`config.mk`:
```
export PLATFORM = ihp-sg13g2
export DESIGN_NAME = mem_stage
export DESIGN_NICKNAME = d
export VERILOG_FILES = /design/src/rtl/mem_stage_pkg.sv /design/src/rtl/mem_stage_load_align.sv /design/src/rtl/mem_stage.sv
export SDC_FILE = /design/constraint.sdc
export NUM_CORES = 1
export LEC_CHECK = 0
export ABC_CLOCK_PERIOD_IN_PS = 2420
export BUFFER_PORTS_ARGS = -buffer_cell sg13g2_buf_2
export CAP_MARGIN = 20
export CORE_ASPECT_RATIO = 0.5
export CORE_MARGIN = 17
export CORE_UTILIZATION = 55
export DETAILED_ROUTE_END_ITERATION = 8
export PLACE_DENSITY = 0.88
export SLEW_MARGIN = 20
export SYNTH_ARGS = -nofsm -noshare
export SYNTH_HDL_FRONTEND = slang
export SYNTH_SLANG_ARGS = --single-unit
```
`constraint.sdc`:
```
create_clock -name i_clk -period 2.42 [get_ports i_clk]
set_clock_uncertainty 0.2 [all_clocks]
set_input_delay 0.363 -clock i_clk [delete_from_list [all_inputs] [get_ports i_clk]]
set_output_delay 0.363 -clock i_clk [all_outputs]
set_load 0.05 [all_outputs]
```
`src/rtl/mem_stage_pkg.sv`:
```
// rtl/mem_stage_pkg.sv - opcodes, size codes, writeback selects and FSM states for mem_stage
package mem_stage_pkg;

  localparam int DATA_W = 32;

  localparam logic [6:0] OP_LOAD  = 7'b0000011;
  localparam logic [6:0] OP_STORE = 7'b0100011;
  localparam logic [6:0] OP_CSR   = 7'b1110011;

  typedef enum logic [1:0] {
    SZ_BYTE = 2'd0,
    SZ_HALF = 2'd1,
    SZ_WORD = 2'd2
  } size_e;

  typedef enum logic [1:0] {
    WB_ALU     = 2'd0,
    WB_LOAD    = 2'd1,
    WB_PC4     = 2'd2,
    WB_ALU_ALT = 2'd3
  } wb_sel_e;

  localparam logic [1:0] ST_IDLE = 2'd0;
  localparam logic [1:0] ST_REQ  = 2'd1;
  localparam logic [1:0] ST_RESP = 2'd2;
  localparam logic [1:0] ST_DONE = 2'd3;

  function automatic logic [DATA_W-1:0] wb_mux(
    input logic [1:0]        sel,
    input logic [DATA_W-1:0] alu,
    input logic [DATA_W-1:0] load,
    input logic [DATA_W-1:0] pc4
  );
    logic [DATA_W-1:0] res;
    case (sel)
      WB_LOAD: res = load;
      WB_PC4:  res = pc4;
      default: res = alu;
    endcase
    return res;
  endfunction

endpackage

```
`src/rtl/mem_stage_load_align.sv`:
```
// rtl/mem_stage_load_align.sv - load_align: lane-shifts a raw load word and sign/zero-extends it
module load_align
  import mem_stage_pkg::*;
(
  input  logic [1:0]        i_offset,
  input  logic [2:0]        i_funct3,
  input  logic [DATA_W-1:0] i_raw,
  output logic [DATA_W-1:0] o_data
);

  logic [DATA_W-1:0] w_shifted;
  logic              w_byte_sign;
  logic              w_half_sign;

  assign w_shifted   = i_raw >> {i_offset, 3'b000};
  assign w_byte_sign = i_funct3[2] ? 1'b0 : w_shifted[7];
  assign w_half_sign = i_funct3[2] ? 1'b0 : w_shifted[15];

  always_comb begin
    o_data = w_shifted;
    case (i_funct3[1:0])
      SZ_BYTE: o_data = {{24{w_byte_sign}}, w_shifted[7:0]};
      SZ_HALF: o_data = {{16{w_half_sign}}, w_shifted[15:0]};
      default: o_data = w_shifted;
    endcase
  end

endmodule

```
`src/rtl/mem_stage.sv`:
```
// rtl/mem_stage.sv - memory stage: dmem ready/valid access, store lane alignment, load extension, writeback
// Optional misaligned-access trap: define MEM_MISALIGN_CHECK_EN.
module mem_stage
  import mem_stage_pkg::*;
#(
  parameter int XLEN = DATA_W
) (
  input  logic            i_clk,
  input  logic            i_reset,
  input  logic            i_valid_in,
  input  logic [31:0]     i_instruction,
  input  logic [XLEN-1:0] i_alu_result,
  input  logic [XLEN-1:0] i_store_data,
  input  logic [XLEN-1:0] i_pc,
  input  logic [1:0]      i_wb_select,
  output logic            o_stall,
  output logic            o_dmem_req_valid,
  input  logic            i_dmem_req_ready,
  output logic [XLEN-1:0] o_dmem_addr,
  output logic [XLEN-1:0] o_dmem_wdata,
  output logic [3:0]      o_dmem_wmask,
  input  logic            i_dmem_resp_valid,
  input  logic [XLEN-1:0] i_dmem_resp_data,
  output logic [XLEN-1:0] o_writeback,
  output logic            o_wb_valid,
  output logic [4:0]      o_wb_rd,
  output logic            o_misaligned
);

  logic [1:0]      r_state;
  logic [XLEN-1:0] r_addr;
  logic [XLEN-1:0] r_wdata;
  logic [XLEN-1:0] r_pc4;
  logic [XLEN-1:0] r_wb;
  logic [3:0]      r_wmask;
  logic [2:0]      r_funct3;
  logic [4:0]      r_rd;
  logic [4:0]      r_wb_rd;
  logic [1:0]      r_wb_sel;
  logic            r_is_load;
  logic            r_wb_valid;
  logic            r_misaligned;

  logic [6:0]      w_opcode;
  logic [4:0]      w_rd;
  logic [2:0]      w_funct3;
  logic [1:0]      w_offset;
  logic            w_is_load;
  logic            w_is_store;
  logic            w_is_mem;
  logic            w_misalign;
  logic [3:0]      w_wmask;
  logic [XLEN-1:0] w_wdata;
  logic [XLEN-1:0] w_pc4;
  logic [XLEN-1:0] w_load_data;
  logic            w_unused_bits;

  assign w_opcode      = i_instruction[6:0];
  assign w_rd          = i_instruction[11:7];
  assign w_funct3      = i_instruction[14:12];
  assign w_unused_bits = ^i_instruction[31:15];
  assign w_offset      = i_alu_result[1:0];
  assign w_is_load     = (w_opcode == OP_LOAD);
  assign w_is_store    = (w_opcode == OP_STORE);
  assign w_is_mem      = w_is_load | w_is_store;
  assign w_pc4         = i_pc + XLEN'(4);

  // Lanes shifted past bit 31 fall off the 4-bit mask / 32-bit data.
  always_comb begin
    w_wmask = 4'b1111;
    case (w_funct3[1:0])
      SZ_BYTE: w_wmask = 4'b0001 << w_offset;
      SZ_HALF: w_wmask = 4'b0011 << w_offset;
      default: w_wmask = 4'b1111;
    endcase
  end

  assign w_wdata = i_store_data << {w_offset, 3'b000};

`ifdef MEM_MISALIGN_CHECK_EN
  assign w_misalign = ((w_funct3[1:0] == SZ_HALF) && w_offset[0]) ||
                      (w_funct3[1] && (w_offset != 2'b00));
`else
  assign w_misalign = 1'b0;
`endif

  load_align u_load_align (
    .i_offset (r_addr[1:0]),
    .i_funct3 (r_funct3),
    .i_raw    (i_dmem_resp_data),
    .o_data   (w_load_data)
  );

  always_ff @(posedge i_clk) begin
    if (i_reset) begin
      r_state      <= ST_IDLE;
      r_addr       <= '0;
      r_wdata      <= '0;
      r_pc4        <= '0;
      r_wb         <= '0;
      r_wmask      <= '0;
      r_funct3     <= '0;
      r_rd         <= '0;
      r_wb_rd      <= '0;
      r_wb_sel     <= '0;
      r_is_load    <= 1'b0;
      r_wb_valid   <= 1'b0;
      r_misaligned <= 1'b0;
    end else begin
      r_wb_valid   <= 1'b0;
      r_misaligned <= 1'b0;
      case (r_state)
        ST_IDLE: begin
          if (i_valid_in && w_is_mem) begin
            r_addr    <= i_alu_result;
            r_wdata   <= w_wdata;
            r_wmask   <= w_is_store ? w_wmask : 4'b0000;
            r_funct3  <= w_funct3;
            r_rd      <= w_is_load ? w_rd : 5'd0;
            r_pc4     <= w_pc4;
            r_wb_sel  <= i_wb_select;
            r_is_load <= w_is_load;
            if (w_misalign) begin
              r_state      <= ST_DONE;
              r_wb         <= '0;
              r_wb_rd      <= 5'd0;
              r_wb_valid   <= 1'b1;
              r_misaligned <= 1'b1;
            end else begin
              r_state <= ST_REQ;
            end
          end else if (i_valid_in) begin
            r_wb       <= wb_mux(i_wb_select, i_alu_result, i_alu_result, w_pc4);
            r_wb_rd    <= w_rd;
            r_wb_valid <= 1'b1;
          end
        end
        ST_REQ: begin
          if (i_dmem_req_ready) begin
            if (r_is_load) begin
              r_state <= ST_RESP;
            end else begin
              r_state    <= ST_DONE;
              r_wb       <= '0;
              r_wb_rd    <= 5'd0;
              r_wb_valid <= 1'b1;
            end
          end
        end
        ST_RESP: begin
          if (i_dmem_resp_valid) begin
            r_state    <= ST_DONE;
            r_wb       <= wb_mux(r_wb_sel, r_addr, w_load_data, r_pc4);
            r_wb_rd    <= r_rd;
            r_wb_valid <= 1'b1;
          end
        end
        default: r_state <= ST_IDLE;
      endcase
    end
  end

  // DONE holds stall low so upstream advances past the finished instruction.
  assign o_stall = (r_state == ST_REQ) || (r_state == ST_RESP) ||
                   ((r_state == ST_IDLE) && i_valid_in && w_is_mem);

  assign o_dmem_req_valid = (r_state == ST_REQ);
  assign o_dmem_addr      = {r_addr[XLEN-1:2], 2'b00};
  assign o_dmem_wdata     = r_wdata;
  assign o_dmem_wmask     = r_wmask;
  assign o_writeback      = r_wb;
  assign o_wb_valid       = r_wb_valid;
  assign o_wb_rd          = r_wb_rd;
  assign o_misaligned     = r_misaligned;

endmodule

```
`ihp-sg13g2_excerpts/config.mk`:
```
# Some lines of ihp-sg13g2/config.mk
# A value set with ?= is a default, which the design's own settings replace.
export DONT_USE_CELLS += \
sg13g2_lgcp_1 \
sg13g2_sighold \
sg13g2_slgcp_1 \
sg13g2_dfrbp_2
export CORE_MARGIN ?= 17.5
export PLACE_DENSITY ?= 0.65
export MIN_ROUTING_LAYER    ?= Metal2
export MAX_ROUTING_LAYER    ?= Metal5
```
`ihp-sg13g2_excerpts/tech.lef`:
```
# Some lines of ihp-sg13g2/lef/sg13g2_tech.lef
LAYER Metal2
  TYPE ROUTING ;
  DIRECTION VERTICAL ;
  PITCH 0.48 ;
  WIDTH 0.20 ;
END Metal2
LAYER Metal3
  TYPE ROUTING ;
  DIRECTION HORIZONTAL ;
  PITCH 0.42 ;
  WIDTH 0.20 ;
END Metal3
LAYER Metal4
  TYPE ROUTING ;
  DIRECTION VERTICAL ;
  PITCH 0.48 ;
  WIDTH 0.20 ;
END Metal4
LAYER Metal5
  TYPE ROUTING ;
  DIRECTION HORIZONTAL ;
  PITCH 0.42 ;
  WIDTH 0.20 ;
END Metal5
# Some lines of ihp-sg13g2/lef/sg13g2_stdcell.lef
SITE CoreSite
  CLASS CORE ;
  SIZE 0.48 BY 3.78 ;
END CoreSite
```
`ihp-sg13g2_excerpts/setRC.tcl`:
```
# Some lines of ihp-sg13g2/setRC.tcl
# Resistance in kohm and capacitance in pF, per um of wire. Final timing uses extracted values instead.
set_layer_rc -layer Metal2 -resistance 2.53519E-03 -capacitance 1.69121E-04
set_layer_rc -layer Metal3 -resistance 1.54329E-03 -capacitance 1.82832E-04
set_layer_rc -layer Metal4 -resistance 6.31424E-04 -capacitance 1.66454E-04
set_layer_rc -layer Metal5 -resistance 6.84051E-04 -capacitance 8.57431E-05
set_wire_rc -signal -resistance 2.07259E-03 -capacitance 1.73072E-04
set_wire_rc -clock -resistance 2.48603E-03 -capacitance 1.44812E-04
```
`ihp-sg13g2_excerpts/cells.lib`:
```
/* Parts of the Liberty data used for synthesis and timing (excerpt, values as in the source). It
   holds, for a selection of cell families, the type with the most total area after synthesis of run
   1. It also covers part of the worst setup path after synthesis of run 1. Delay tables are given
   for some arcs of that path, cut to the rows and columns near its slews and loads. Where several
   tables fit an arc's edges, the slowest sets its delay; tables that set no delay on this path are
   left out. Further tables are examples, with their first few index points only. Everything else is
   left out. */
/* ihp-sg13g2/lib/sg13g2_stdcell_typ_1p20V_25C.lib */
library (sg13g2_stdcell_typ_1p20V_25C) {
  delay_model : table_lookup;
  capacitive_load_unit (1,pf);
  leakage_power_unit : "1pW";
  time_unit : "1ns";
  voltage_unit : "1V";
  nom_temperature : 25;
  nom_voltage : 1.2;
  operating_conditions (sg13g2_stdcell_typ_1p20V_25C) {
    process : 1;
    temperature : 25;
    voltage : 1.2;
  }
  lu_table_template (TIMING_DELAY_7x7ds1) {
    variable_1 : input_net_transition;
    variable_2 : total_output_net_capacitance;
  }
  power_lut_template (passive_POWER_7x1ds1) {
    variable_1 : input_transition_time;
  }
  cell (sg13g2_a21oi_1) {
    area : 9.072;
    cell_leakage_power : 114.477;
    pin (Y) {
      direction : "output";
      function : "!((A1*A2)+B1)";
      max_capacitance : 0.3;
      timing () {
        related_pin : "A2";
        timing_sense : negative_unate;
        timing_type : combinational;
        cell_fall (TIMING_DELAY_7x7ds1) {
          index_1 ("0.0966, 0.174, 0.3294");
          index_2 ("0.001, 0.0234");
          values ( \
            "0.0725252, 0.175583", \
            "0.0914559, 0.207923", \
            "0.117786, 0.261257" \
          );
        }
      }
    }
    pin (A1) {
      direction : "input";
      capacitance : 0.00301392;
    }
    pin (A2) {
      direction : "input";
      capacitance : 0.00304949;
    }
    pin (B1) {
      direction : "input";
      capacitance : 0.00287829;
    }
  }
  cell (sg13g2_buf_1) {
    area : 7.2576;
    cell_leakage_power : 110.317;
    pin (X) {
      direction : "output";
      function : "A";
      max_capacitance : 0.3;
    }
    pin (A) {
      direction : "input";
      capacitance : 0.00226339;
    }
  }
  cell (sg13g2_buf_4) {
    area : 14.5152;
    pin (X) {
      direction : "output";
      function : "A";
      max_capacitance : 1.2;
      timing () {
        related_pin : "A";
        timing_sense : positive_unate;
        timing_type : combinational;
        cell_fall (TIMING_DELAY_7x7ds1) {
          index_1 ("0.0186, 0.0966, 0.174");
          index_2 ("0.001, 0.0936, 0.156");
          values ( \
            "0.0624446, 0.126646, 0.162059", \
            "0.0998451, 0.165055, 0.200625", \
            "0.124525, 0.191821, 0.227359" \
          );
        }
      }
    }
    pin (A) {
      direction : "input";
      capacitance : 0.00370215;
    }
  }
  cell (sg13g2_buf_8) {
    area : 23.5872;
    pin (X) {
      direction : "output";
      function : "A";
      max_capacitance : 2.4;
      timing () {
        related_pin : "A";
        timing_sense : positive_unate;
        timing_type : combinational;
        cell_rise (TIMING_DELAY_7x7ds1) {
          index_1 ("0.0186, 0.0966");
          index_2 ("0.001, 0.1872, 0.312");
          values ( \
            "0.0558704, 0.128711, 0.172578", \
            "0.0936785, 0.167695, 0.211413" \
          );
        }
      }
    }
    pin (A) {
      direction : "input";
      capacitance : 0.00856578;
    }
  }
  cell (sg13g2_dfrbpq_1) {
    area : 48.9888;
    cell_leakage_power : 510.516;
    pin (Q) {
      direction : "output";
      function : "IQ";
      max_capacitance : 0.3;
    }
    pin (CLK) {
      direction : "input";
      capacitance : 0.00276968;
      internal_power () {
        rise_power (passive_POWER_7x1ds1) {
          index_1 ("0.0186, 0.0966, 0.174");
          values ( \
            "0.0110468, 0.0106605, 0.0106869" \
          );
        }
      }
    }
    pin (D) {
      direction : "input";
      capacitance : 0.00141962;
    }
    pin (RESET_B) {
      direction : "input";
      capacitance : 0.00508666;
    }
    ff (IQ,IQN) {
      clear : "RESET_B'";
      clocked_on : "CLK";
      next_state : "D";
    }
  }
  cell (sg13g2_mux2_1) {
    area : 18.144;
    cell_leakage_power : 246.339;
    pin (X) {
      direction : "output";
      function : "(!S*A0)+(S*A1)";
      max_capacitance : 0.3;
      timing () {
        related_pin : "S";
        timing_sense : positive_unate;
        timing_type : combinational;
        when : "(!A0 * A1)";
        cell_fall (TIMING_DELAY_7x7ds1) {
          index_1 ("0.0966, 0.174");
          index_2 ("0.001, 0.0234");
          values ( \
            "0.13872, 0.20482", \
            "0.160688, 0.228133" \
          );
        }
      }
    }
    pin (A0) {
      direction : "input";
      capacitance : 0.00278055;
    }
    pin (A1) {
      direction : "input";
      capacitance : 0.00288461;
    }
    pin (S) {
      direction : "input";
      capacitance : 0.00505031;
    }
  }
  cell (sg13g2_nand2_1) {
    area : 7.2576;
    cell_leakage_power : 81.2456;
    pin (Y) {
      direction : "output";
      function : "!(A*B)";
      max_capacitance : 0.3;
    }
    pin (A) {
      direction : "input";
      capacitance : 0.00288593;
    }
    pin (B) {
      direction : "input";
      capacitance : 0.00297812;
    }
  }
  cell (sg13g2_nand2_2) {
    area : 10.8864;
    pin (Y) {
      direction : "output";
      function : "!(A*B)";
      max_capacitance : 0.6;
      timing () {
        related_pin : "A";
        timing_sense : negative_unate;
        timing_type : combinational;
        cell_fall (TIMING_DELAY_7x7ds1) {
          index_1 ("0.174, 0.3294, 0.6408");
          index_2 ("0.001, 0.0468");
          values ( \
            "0.0604594, 0.205843", \
            "0.0763355, 0.262417", \
            "0.099341, 0.346731" \
          );
        }
      }
    }
    pin (A) {
      direction : "input";
      capacitance : 0.00559162;
    }
    pin (B) {
      direction : "input";
      capacitance : 0.00571313;
    }
  }
  cell (sg13g2_nor4_2) {
    area : 21.7728;
    pin (Y) {
      direction : "output";
      function : "!(A+B+C+D)";
      max_capacitance : 0.6;
      timing () {
        related_pin : "B";
        timing_sense : negative_unate;
        timing_type : combinational;
        cell_rise (TIMING_DELAY_7x7ds1) {
          index_1 ("0.0186, 0.0966");
          index_2 ("0.001, 0.0468, 0.078");
          values ( \
            "0.106402, 0.381209, 0.565723", \
            "0.131772, 0.407908, 0.592791" \
          );
        }
      }
    }
    pin (A) {
      direction : "input";
      capacitance : 0.00575888;
    }
    pin (B) {
      direction : "input";
      capacitance : 0.00571716;
    }
    pin (C) {
      direction : "input";
      capacitance : 0.00567206;
    }
    pin (D) {
      direction : "input";
      capacitance : 0.00553397;
    }
  }
}
```
## After elaboration in Yosys (flattened, before gate mapping)

Index checks and enable logic that the tools add are counted.

| word-level totals | value |
|---|---|
| word-level logic and storage cells | 76 |
| output and inout port bits | 109 |
| bits of input ports | 167 |
| register bits | 151 |

| operators by class | value |
|---|---|
| equal/unequal tests | 15 |
| $add $sub $neg | 1 |
| shifts and indexed selects | 4 |
| multiplexer cells | 31 |
| reduce and logical (&&, ||, !) cells | 12 |
| bitwise logic cells | 1 |

Operator list:

| operator | number |
|---|---|
| $mux 32 | 6 |
| $pmux 32 s2 | 2 |
| $pmux 32 s3 | 1 |
| $add 32x3->32 const B | 1 |
| $shl 32x5->32 | 1 |
| $shr 32x5->32 | 1 |
| $mux 5 | 6 |
| $pmux 5 s3 | 1 |
| $ne 2x2->1 const B | 5 |
| $eq 2x1->1 const B | 4 |
| $mux 1 | 8 |
| $pmux 4 s2 | 1 |
| $eq 7x2->1 const B | 1 |
| $eq 7x6->1 const B | 1 |
| $eq 2x2->1 const B | 3 |
| $logic_not 2->1 | 3 |
| $mux 2 | 3 |
| $pmux 2 s3 | 1 |
| $reduce_and 6->1 | 1 |
| $mux 4 | 1 |
| $shl 1x2->4 const A | 1 |
| $shl 2x2->4 const A | 1 |
| $logic_and 1x1->1 | 3 |
| $pmux 1 s3 | 1 |
| other kinds (6) | 7 |

## Longest topological paths before layout

Gate-level depths: netlist of run 1.

| logic depth | value |
|---|---|
| word-level depth | 6 |
| mapped depth | 10 |
| gate-level depth less buffers | 6 |

## Modules after synthesis

From an unflattened synthesis of run 1, not the netlist that was laid out.

| unflattened totals | value |
|---|---|
| cell total of the unflattened synthesis | 1263 |
| area total of the unflattened synthesis | 17849.3 um2 |

Modules (own cells, without submodules):

| module | sequential area each (um2) | cells an instance | area an instance (um2) | instances |
|---|---|---|---|---|
| mem_stage | 7397.3 | 1132 | 16445.0 | 1 |
| load_align | 0.0 | 131 | 1404.3 | 1 |

## Least setup slack after synthesis of run 1

No wires, ideal clock.

| timing path | value |
|---|---|
| path kind | input-to-reg |
| start | input i_pc[2] |
| end | register r_wb[29] (netlist: o_writeback[29]) |
| stages on the path | 8 |
| library setup time | 0.127 ns |
| setup slack | 0.677 ns |
| buffers on the path | 2 |
| required time | 2.093 ns |
| arrival time | 1.416 ns |
| path through | buf_8 -> nand3_1 -> buf_4 -> nor4_2 -> nand2_2 -> mux2_1 -> a221oi_1 -> a21oi_1 |

| between the ends | value |
|---|---|
| word-level cells in the longest chain between the ends | 5 |

RTL lines:

| what | RTL line | text |
|---|---|---|
| from (decl) | mem_stage.sv:14 | `input logic [XLEN-1:0] i_pc,` |
| $add 32x3->32 | mem_stage.sv:66 | `assign w_pc4 = i_pc + XLEN'(4);` |
| $mux 32 | mem_stage_pkg.sv:35 | `case (sel)` |
| $mux 32 | mem_stage.sv:132 | `end else if (i_valid_in) begin` |
| $mux 32 | mem_stage.sv:114 | `if (i_valid_in && w_is_mem) begin` |
| $pmux 32 s3 | mem_stage.sv:112 | `case (r_state)` |
| to (signal assigned) | mem_stage.sv:133 | `r_wb <= wb_mux(i_wb_select, i_alu_result, i_alu_result, w_pc4);` |
| to (signal assigned) | mem_stage.sv:153 | `r_wb <= wb_mux(r_wb_sel, r_addr, w_load_data, r_pc4);` |
| to (decl) | mem_stage.sv:34 | `logic [XLEN-1:0] r_wb;` |

No other way between the ends. The select of a mux whose other input is x is not followed.
A chain may end at the register's enable or synchronous reset.

## Worst setup path after layout of run 1

| timing path | value |
|---|---|
| start | register r_state[0] |
| end | register r_addr[31] |

| between the ends | value |
|---|---|
| word-level cells in the longest chain between the ends | 2 |

RTL lines:

| what | RTL line | text |
|---|---|---|
| from (decl) | mem_stage.sv:30 | `logic [1:0] r_state;` |
| from (signal assigned) | mem_stage.sv:96 | `r_state <= ST_IDLE;` |
| from (signal assigned) | mem_stage.sv:124 | `r_state <= ST_DONE;` |
| from (signal assigned) | mem_stage.sv:130 | `r_state <= ST_REQ;` |
| $logic_not 2->1 | mem_stage.sv:112 |  |
| $reduce_and 2->1 (no source line) | n/a |  |
| to (signal assigned) | mem_stage.sv:115 | `r_addr <= i_alu_result;` |
| to (decl) | mem_stage.sv:31 | `logic [XLEN-1:0] r_addr;` |

No other way between the ends.

## The excerpt's cells in the synthesized netlist of run 1

Instances and area:

| cell | number | area (um2) |
|---|---|---|
| dfrbpq_1 | 151 | 7397.3 |
| a21oi_1 | 173 | 1569.5 |
| mux2_1 | 68 | 1233.8 |
| nand2_1 | 165 | 1197.5 |
| buf_1 | 136 | 987.0 |
| nor4_2 | 2 | 43.5 |
| buf_8 | 1 | 23.6 |
| buf_4 | 1 | 14.5 |
| nand2_2 | 1 | 10.9 |
| other types (26) | 522 | 4959.0 |
| total | 1220 | 17436.6 |

## Worst setup path after synthesis of run 1, arc by arc

No wires, ideal clock.

| launch | value |
|---|---|
| path kind | input-to-reg |
| arrival at the input port | 0.3630 ns |

Arc by arc:

| cell | pins | edge in and out | input slew (ns) | fanout | output load (pF) | arc delay (ns) | arrival at the output (ns) |
|---|---|---|---|---|---|---|---|
| buf_8 | A -> X | rise -> rise | 0.0000 | 7 | 0.0241 | 0.0559 | 0.4189 |
| nand3_1 | C -> Y | rise -> fall | 0.0247 | 1 | 0.0036 | 0.0746 | 0.4934 |
| buf_4 | A -> X | fall -> fall | 0.0543 | 8 | 0.0258 | 0.0969 | 0.5903 |
| nor4_2 | B -> Y | fall -> rise | 0.0355 | 8 | 0.0285 | 0.2768 | 0.8672 |
| nand2_2 | A -> Y | rise -> fall | 0.3003 | 6 | 0.0262 | 0.1716 | 1.0387 |
| mux2_1 | S -> X | fall -> fall | 0.1342 | 1 | 0.0030 | 0.1552 | 1.1940 |
| a221oi_1 | A2 -> Y | fall -> rise | 0.0350 | 1 | 0.0031 | 0.1437 | 1.3377 |
| a21oi_1 | A2 -> Y | rise -> fall | 0.1119 | 1 | 0.0014 | 0.0783 | 1.4160 |

| at the end point | value |
|---|---|
| arrival time | 1.4160 ns |
| required time | 2.0928 ns |
| setup slack | 0.6769 ns |

==> results of run 1 <==
registers in the layout, indices dropped and copies added (netlist names), 3 cells and up:
name          cells
o_dmem_wdata     32
o_writeback      32
r_addr           32
r_pc4            32
o_wb_rd           5
r_rd              5
o_dmem_wmask      4
r_funct3          3
final cells by class:
cell class                 count  share of cell area
clock inverter                 9             0.00211
inverter                      25             0.00586
multi-input combinational    899               0.380
clock buffer                  49              0.0648
timing repair buffer         447               0.180
tie                          154              0.0482
sequential                   151               0.319
how the worst max path moves through the flow:
stage                    start  depth (start not counted)         endpoint
global placement       i_pc[2]                          8  o_writeback[21]
CTS                 r_state[0]                         10       r_addr[31]
global route        r_state[0]                         10       r_addr[31]
detailed placement     i_pc[2]                          8  o_writeback[18]
finish              r_state[0]                         10       r_addr[31]
floorplan              i_pc[2]                          8  o_writeback[29]
cells in the final DEF (no fill, tap or decap):
master,synthesis,final
a21o_1,6,6
a21oi_1,173,173
a221oi_1,30,30
a22oi_1,42,42
and2_1,17,17
and3_1,2,2
and4_1,4,4
buf_1,136,136
buf_16,0,16
buf_2,5,259
buf_4,1,1
buf_8,1,33
dfrbpq_1,151,151
dlygate4sd3_1,0,51
inv_1,25,34
mux2_1,68,68
mux4_1,1,1
nand2_1,165,165
nand2_2,1,1
nand2b_1,15,15
nand3_1,37,37
nand3b_1,5,5
nand4_1,8,8
nor2_1,121,121
nor2_2,1,1
nor2b_1,21,21
nor3_1,46,46
nor4_1,7,7
nor4_2,2,2
o21ai_1,92,92
or2_1,3,3
or3_1,1,1
or4_1,1,1
tiehi,1,151
tielo,1,3
xnor2_1,21,21
xor2_1,9,9
tightest hold or removal path, cell delays in order:
cell	delay [ns]
buf_2	0.07
nand3_1	0.04
a21oi_1	0.07
kinds of logic after synthesis:
group | after synthesis | synth area share
buffers and inverters | 168 | 0.0692
AOI/OAI and AO/OA | 343 | 0.193
other | 2 | 0.000832
xor gates and xnor gates | 30 | 0.0250
DFF | 151 | 0.424
and+or+nand+nor | 457 | 0.214
muxes | 69 | 0.0729
metrics by stage:
stage | utilization | std cells | setup WS, ns | power, mW
after CTS | 0.763 | 1734 | 0.371 | 6.97
final | 0.763 | 1734 | 0.320 | 6.99
after detailed placement | 0.684 | 1625 | 0.368 | 4.06
after global routing | 0.763 | 1734 | 0.184 | 7.16
after global placement | 0.684 | 1625 | 0.457 | 4.04
after floorplan | - | 1372 | 0.677 | 3.82
power groups by stage:
stage               logic [mW]  registers (mW)  clock network (mW)
global route             0.686            3.47                3.01
CTS                      0.618            3.47                2.89
global placement         0.549            3.49                   0
finish                   0.641            3.47                2.89
floorplan                0.249            3.57                   0
detailed placement       0.562            3.49                   0
per-layer routing:
layer / vias up / track usage / share of wire
Metal1: 5191 / - / -
Metal2: 5007 / 0.381 / 0.52
Metal3: 812 / 0.200 / 0.38
Metal4: 20 / 0.0129 / 0.10
Metal5: - / 0 / 0.0025
synthesized netlist by cell type (all sizes together) (4+ instances only):
| master | count | share of area |
|---|---|---|
| a22oi | 42 | 0.026 |
| inv | 25 | 0.0078 |
| nand2b | 15 | 0.0078 |
| a21o | 6 | 0.0044 |
| nand3 | 37 | 0.019 |
| nor2b | 21 | 0.011 |
| xnor2 | 21 | 0.017 |
| a221oi | 30 | 0.025 |
| buf | 143 | 0.061 |
| nand4 | 8 | 0.0050 |
| mux2 | 68 | 0.071 |
| and2 | 17 | 0.0088 |
| nor3 | 46 | 0.024 |
| nor2 | 122 | 0.051 |
| o21ai | 92 | 0.048 |
| dfrbpq | 151 | 0.42 |
| xor2 | 9 | 0.0075 |
| nand3b | 5 | 0.0036 |
| nor4 | 9 | 0.0069 |
| a21oi | 173 | 0.090 |
| and4 | 4 | 0.0033 |
| nand2 | 166 | 0.069 |
what timing repair did:
| action | 4_1_cts | 5_1_grt |
|---|---|---|
| hold buffers | 51 | 0 |
| endpoints found under the hold margin | 52 | 0 |
| setup endpoints to repair | 0 | 0 |
==> flow_metrics.tcl, run 1 <==
set metrics [dict create \
    post-route-drc-count 0 \
    port-buffer-count 255 \
    design.final.nets 1894 \
    post_drt_via_cell_ratio 6.36 \
    end_kind "register" \
    detailroute.wirelength.metal4_um 5050 \
    p_int_mw 5.66 \
    fmaxAchievable_mhz 476 \
    rr_endpoint "r_addr[31]" \
    timing.final.hold_violations 0 \
    power_leakage_nw 632 \
    power-per-cell-area_mw_per_mm2 301 \
    antenna_found_initial 0 \
    io-pin-count 276 \
    drt-wirelength-per-cell_um 29.2 \
    hold-path-endpoint "o_dmem_wdata[1]" \
    metal3WireLength_um 19300 \
    first_iteration_detailed_routing_drc_count 966 \
    nFillCells 1246 \
    rrSetupSlack_ns 0.32 \
    start_kind "register" \
    taps 0 \
    dp_hpwl_um 39000 \
    fin_setup_tns_ns 0 \
    ant_nets 0 \
    dieWidth_um 286 \
    first_pass_grt_wire_length_um 77000 \
    worst-setup-path-type "register to register" \
    synthesis.yosys.warnings 1 \
    numCtsBuffers 49 \
    routabilityCongestion 0.562 \
    drt-total-wl_um 50700 \
    syn_area_per_cell_um2 14.3 \
    global_route_total_overflow 0 \
    slew_headroom 0.784 \
    clk_slew_on_worst_s_h_paths_ns 0.02 \
    critical_path_buf_inv_count 6 \
    timing.rr.start "r_state[0]" \
    floorplan.rows 32 \
    multi_input_gate_area_in_the_final_layout_mm2 0.00882 \
    start_util 0.573 \
    synth.lib_cells_used.distinct 35 \
    maximum_number_of_pins_on_one_net_before_global_route_repair 17 \
    fp.dieArea_mm2 0.0457 \
    ys_dominant_reg_cell "dfrbpq_1" \
    path_common_cell "buf_1" \
    root_cell_of_the_clock_tree "buf_8" \
    arrival_ns 2.15 \
    drv.max_cap_violation_count 0 \
    drt-metal2-wl_um 26200 \
    die_height_um 160 \
    setup_viol 0 \
    detailroute.via_count 11000 \
    timing.hold.worst_path_depth 3 \
    post_synth_inst_count 1220 \
    finish.instance_area_mm2 0.0232 \
    synth.ff_latch_count 151 \
    clk-insertion-delay-late_ns 0.37 \
    place_area_mm2 0.0208 \
    share_comb_of_total_power 0.092 \
    syn_to_final_growth_pct 33.1 \
    ir_drop_worst_vdd_mv 7.41 \
    cts-resized-gates 0 \
    post_synth_instance_area_mm2 0.0174 \
    violations "fanout limit" \
    cts_setup_buffers 0 \
    post-route-period-util 0.868 \
    share_clk_of_total_power 0.413 \
    clock_path_buffers 3 \
    tritoncts_clock_tree "built" \
    layout.area.seq_mm2 0.00740 \
    sequential_cell_area_fraction_in_the_yosys_report 0.424 \
    drt_pass1_iterations 5 \
    grt_util_all_layers 0.143 \
    seqPwrFrac 0.496 \
    antenna_cells 0 \
    slowest_stage "dlygate4sd3_1" \
    core_region_area_mm2 0.0304 \
    worst_r2r_path_depth 10 \
    cp_top_family "buffers and inverters" \
    p_switching_mw 1.33 \
    required_ns 2.47 \
    number_of_global_route_vias_before_repair 10600 \
    cts_sinks 151 \
    unrepaired_setup_endpoints_after_global_routing "false" \
    cp_slowest_stage_delay_ns 0.38 \
    htree_levels 5 \
    hold_path.startpoint "i_store_data[1]" \
    hold_slack_ns 0.0216 \
    status "complete, but fails checks" \
    drv_fanout 1 \
    switching_share 0.190 \
    min-delay-path-class "input pin to register" \
    timing.critical_path.cells "buf_1 > nor2_2 > buf_1 > nand2_1 > buf_1 > buf_1 > buf_1 > nand2_1 > a21oi_1 > dlygate4sd3_1" \
    worstMarginPinSlew_ns 0.541 \
    drive_above_1_share 0.181 \
    crit_path_max_fanout 8 \
    period_needed_ns 2.10 \
    report.final.slew_viol_count 0 \
]
Note: power is estimated with default switching activity, not from simulation.
==> run 2, diff against run 1 <==
--- a/config.mk
+++ b/config.mk
@@ -5,14 +5,14 @@
 export SDC_FILE = /design/constraint.sdc
 export NUM_CORES = 1
 export LEC_CHECK = 0
-export ABC_CLOCK_PERIOD_IN_PS = 2420
+export ABC_CLOCK_PERIOD_IN_PS = 1690
 export BUFFER_PORTS_ARGS = -buffer_cell sg13g2_buf_2
 export CAP_MARGIN = 20
 export CORE_ASPECT_RATIO = 0.5
 export CORE_MARGIN = 17
-export CORE_UTILIZATION = 55
+export CORE_UTILIZATION = 50
 export DETAILED_ROUTE_END_ITERATION = 8
-export PLACE_DENSITY = 0.88
+export PLACE_DENSITY = 0.84
 export SLEW_MARGIN = 20
 export SYNTH_ARGS = -nofsm -noshare
 export SYNTH_HDL_FRONTEND = slang
==> constraint.sdc (replaced) <==
create_clock -name i_clk -period 1.69 [get_ports i_clk]
set_clock_uncertainty 0.2 [all_clocks]
set_input_delay 0.2535 -clock i_clk [delete_from_list [all_inputs] [get_ports i_clk]]
set_output_delay 0.2535 -clock i_clk [all_outputs]
set_load 0.05 [all_outputs]
==> flow_metrics.tcl, run 2 (synthesis gave the netlist of run 1 again) <==
set metrics [dict create \
    layout.area.seq_mm2 0.00740 \
    power-per-cell-area_mw_per_mm2 415 \
    tritoncts_clock_tree "built" \
    timing.hold.worst_path_depth 5 \
    crit_path_max_fanout 5 \
    core_region_area_mm2 0.0339 \
    fmaxAchievable_mhz 597 \
    cp_slowest_stage_delay_ns 0.35 \
    cts_sinks 151 \
    hold-path-endpoint "r_pc4[13]" \
    maximum_number_of_pins_on_one_net_before_global_route_repair 17 \
    ir_drop_worst_vdd_mv 8.59 \
    nFillCells 1488 \
    multi_input_gate_area_in_the_final_layout_mm2 0.00885 \
    final_common_cell "buf_2" \
    highest_signal_layer_in_the_routed_design "Metal5" \
    clk-insertion-delay-late_ns 0.37 \
    syn_to_final_growth_pct 39.6 \
    drt-wirelength-per-cell_um 29.6 \
    antenna_cells 0 \
    root_cell_of_the_clock_tree "buf_8" \
    clock_path_buffers 3 \
    violations "fanout limit" \
    drv.max_cap_violation_count 0 \
    die_height_um 166 \
    layout_common_cells "buf_2, a21oi_1, nand2_1" \
    timing.rr.start "r_state[0]" \
    start_kind "input pin" \
    detailroute.wirelength.metal4_um 6230 \
    number_of_global_route_vias_before_repair 10900 \
    antenna_found_initial 0 \
    drive_above_1_share 0.210 \
    io-pin-count 276 \
    dp_hpwl_um 40200 \
    worst-setup-path-type "input pin to register" \
    min-delay-path-class "input pin to register" \
    critical_path_buf_inv_count 3 \
    timing.critical_path.cells "dlygate4sd3_1 > buf_2 > and4_1 > nand3_1 > buf_1 > nor4_2 > xnor2_1 > a21o_1 > a21oi_1" \
    end_kind "register" \
    worst_r2r_path_depth 6 \
    grt_util_all_layers 0.138 \
    global_route_total_overflow 0 \
    drt_pass1_iterations 6 \
    status "complete, but fails checks" \
    detailroute.via_count 11600 \
    dieWidth_um 298 \
    drt-total-wl_um 53500 \
    post-route-drc-count 0 \
    worstMarginPinSlew_ns 0.451 \
    htree_levels 5 \
    timing.final.hold_violations 0 \
    hold_slack_ns 0.0291 \
    power_leakage_nw 790 \
    first_iteration_detailed_routing_drc_count 1210 \
    postLayoutSetupSlackWorst_ns 0.0160 \
    slew_headroom 0.820 \
    ant_nets 0 \
    cp_top_family "buffers and inverters" \
    post-route-period-util 0.991 \
    required_ns 1.73 \
    start_util 0.515 \
    routabilityCongestion 0.517 \
    taps 0 \
    drv_fanout 1 \
    slowest_stage "dlygate4sd3_1" \
    clk_slew_on_worst_s_h_paths_ns 0.03 \
    metal3WireLength_um 19800 \
    floorplan.rows 34 \
    drt-metal2-wl_um 27400 \
    rrSetupSlack_ns 0.08 \
    numCtsBuffers 49 \
    design.final.nets 1969 \
    period_needed_ns 1.67 \
    rr_endpoint "o_writeback[18]" \
    fp.dieArea_mm2 0.0495 \
    total_power_mw 10.1 \
    setup_viol 0 \
    report.final.slew_viol_count 0 \
    hold_path.startpoint "i_pc[13]" \
    first_pass_grt_wire_length_um 80200 \
    post_drt_via_cell_ratio 6.43 \
    port-buffer-count 255 \
    placement.setup.worst_slack_ns -0.0744 \
    arrival_ns 1.71 \
]
run 2: metrics by stage:
stage                util  cell area (um^2)  std cells  setup TNS [ns]
floorplan               -             18500       1372               0
global placement    0.633             21400       1666         -0.0132
detailed placement  0.633             21400       1666          -0.413
CTS                 0.715             24200       1800               0
global route        0.719             24300       1809         -0.0325
finish              0.719             24300       1809               0
run 2: worst max-delay path by stage:
stage               start         endpoint  slack (ns)  cells after the start
6_report         i_pc[17]  o_writeback[24]        0.02                      9
5_1_grt          i_pc[17]  o_writeback[22]       -0.03                      9
4_1_cts        r_state[1]          o_stall        0.04                      5
3_5_place_dp      i_pc[6]  o_writeback[12]       -0.07                      9
3_3_place_gp      i_pc[2]  o_writeback[26]       -0.01                      8
2_1_floorplan     i_pc[2]  o_writeback[29]        0.06                      8
run 2: layout make-up:
| type | count | area share |
|---|---|---|
| Timing Repair Buffer | 522 | 0.217 |
| Inverter | 25 | 0.00559 |
| Tie cell | 154 | 0.0459 |
| Multi-Input combinational cell | 899 | 0.364 |
| Sequential cell | 151 | 0.304 |
| Clock inverter | 9 | 0.00201 |
| Clock buffer | 49 | 0.0618 |
run 2: worst reg2reg max path: cells and delay by family, from the launching register on:
| kind | cells | stage delay (ns) |
|---|---|---|
| compound gates | 2 | 0.21 |
| xor+xnor | 1 | 0.20 |
| buf+inv | 2 | 0.33 |
| flops | 1 | 0.24 |
| simple gates | 1 | 0.31 |
run 2: routing by layer:
layer	vias to the layer above	track usage
Metal1	5355	-
Metal2	5324	0.377
Metal3	945	0.183
Metal4	16	0.0143
Metal5	-	0
run 2: what timing repair did:
item                                    4_1_cts  5_1_grt
pin swaps                                     0        2
endpoints found under the setup margin        1       85
setup buffers                                 0        9
endpoints found under the hold margin        92        0
resized for setup                             2       14
hold buffers                                 76        0
run 2: power breakdown:
| group | total (mW) | internal [mW] | switching [mW] |
|---|---|---|---|
| Sequential | 4.97 | 4.93 | 0.0316 |
| Clock | 4.15 | 2.82 | 1.33 |
| Combinational | 0.990 | 0.408 | 0.582 |
| Total | 10.1 | 8.16 | 1.94 |
==> run 3, diff against run 2 <==
--- a/config.mk
+++ b/config.mk
@@ -13,6 +13,7 @@
 export CORE_UTILIZATION = 50
 export DETAILED_ROUTE_END_ITERATION = 8
 export PLACE_DENSITY = 0.84
+export REMOVE_ABC_BUFFERS = 1
 export SLEW_MARGIN = 20
 export SYNTH_ARGS = -nofsm -noshare
 export SYNTH_HDL_FRONTEND = slang
==> flow_metrics.tcl, run 3 (synthesis gave the netlist of run 1 again) <==
set metrics [dict create \
    status "complete, but fails checks" \
    violations "fanout limit, setup timing" \
    root_cell_of_the_clock_tree "buf_8" \
    report.final.slew_viol_count 0 \
    timing.final.hold_violations 0 \
    htree_levels 5 \
    numPlacedInstances 1692 \
    hold_slack_ns 0.0190 \
    detailroute.via_count 11800 \
    cts_sinks 151 \
    layout.cells.non_filler 1829 \
    crit_path_max_fanout 5 \
    clk_slew_on_worst_s_h_paths_ns 0.03 \
    worst-setup-path-type "input pin to register" \
    dp_hpwl_um 41200 \
    postLayoutSetupSlackWorst_ns -0.00342 \
    numCtsBuffers 49 \
    tritoncts_clock_tree "built" \
    drt-total-wl_um 54700 \
    power_leakage_nw 781 \
    placement.setup.worst_slack_ns -0.143 \
    antenna_cells 0 \
    min-delay-path-class "input pin to register" \
    core_region_area_mm2 0.0339 \
    fp.dieArea_mm2 0.0495 \
    number_of_global_route_vias_before_repair 11300 \
    unrepaired_setup_endpoints_after_global_routing "false" \
    final_core_utilization 0.723 \
    ir_drop_worst_vdd_mv 7.05 \
    required_ns 1.74 \
    layout_common_cells "buf_2, a21oi_1, nand2_1" \
    post-route-period-util 1.00 \
    final_common_cell "buf_2" \
    drv.max_cap_violation_count 0 \
    slew_headroom 0.881 \
    period_needed_ns 1.69 \
    first_iteration_detailed_routing_drc_count 994 \
    power-per-cell-area_mw_per_mm2 413 \
    first_pass_grt_wire_length_um 81800 \
    floorplan.rows 34 \
    antenna_found_initial 0 \
    arrival_ns 1.74 \
    design.final.nets 1989 \
    port-buffer-count 255 \
    global_route_total_overflow 0 \
    fmaxAchievable_mhz 591 \
    share_comb_of_total_power 0.100 \
    start_kind "input pin" \
    post_drt_via_cell_ratio 6.47 \
    p_int_mw 8.17 \
    share_clk_of_total_power 0.410 \
    drt_pass1_iterations 5 \
    clk-insertion-delay-late_ns 0.37 \
    clock_path_buffers 3 \
    p_switching_mw 1.95 \
    fin_setup_tns_ns -0.00342 \
    switching_share 0.193 \
    post-route-drc-count 0 \
    setup_viol 1 \
    maximum_number_of_pins_on_one_net_before_global_route_repair 17 \
    dieWidth_um 298 \
    drive_above_1_share 0.206 \
    drv_fanout 1 \
    taps 0 \
    routabilityCongestion 0.560 \
    start_util 0.515 \
    io-pin-count 276 \
    syn_to_final_growth_pct 40.5 \
    grt_util_all_layers 0.141 \
    ant_nets 0 \
    end_kind "register" \
    seqPwrFrac 0.491 \
    die_height_um 166 \
    worstMarginPinSlew_ns 0.299 \
    drt-wirelength-per-cell_um 29.9 \
]
-- run 3: metal layers --
metal	up-vias	track usage	wire length [um]
Metal1	5384	-	-
Metal3	1004	0.186	19900
Metal4	32	0.0227	7030
Metal5	-	0.000826	265
Metal2	5421	0.379	27600
-- run 3: critical path: stages --
cell,delay [ns]
dlygate4sd3_1,0.35
buf_2,0.10
and4_2,0.22
and4_2,0.22
nand2_2,0.14
mux2_1,0.18
a221oi_1,0.17
a21oi_1,0.10
-- run 3: timing repair --
action / CTS / global route
gates resized for setup: 1 / 11
endpoints found under the hold margin: 99 / 0
setup endpoints to repair: 5 / 25
hold buffers: 74 / 0
pin swaps: 0 / 2
setup buffers: 0 / 5
-- run 3: power by group through the flow --
stage | registers [mW] | logic [mW] | clock network [mW]
6_report | 4.97 | 1.01 | 4.15
5_1_grt | 4.97 | 1.07 | 4.34
4_1_cts | 4.96 | 0.966 | 4.15
3_5_place_dp | 5.00 | 0.849 | 0
3_3_place_gp | 5.00 | 0.828 | 0
2_1_floorplan | 5.12 | 0.300 | 0
-- run 3: final timing paths --
check | end | cells after the start | start | slack [ns]
setup / recovery | o_writeback[29] | 8 | i_pc[22] | -0.003
hold reg to reg | o_dmem_wdata[1] | 2 | o_dmem_wdata[1] | 0.10
setup reg to reg | o_writeback[21] | 7 | r_funct3[0] | 0.04
hold / removal | o_dmem_wdata[18] | 4 | i_store_data[18] | 0.02
-- run 3: metrics by stage --
step           area, um^2  total power, mW
2_1_floorplan       17500             5.42
3_3_place_gp        21700             5.83
3_5_place_dp        21700             5.85
4_1_cts             24400             10.1
5_1_grt             24500             10.4
6_report            24500             10.1
-- run 3: layout make-up --
type,count,area [um^2]
multi-input combinational,899,8850
fill,1482,9370
tie,154,1120
sequential,151,7400
inverter,25,136
clock inverter,9,49.0
timing repair buffer,542,5450
clock buffer,49,1500
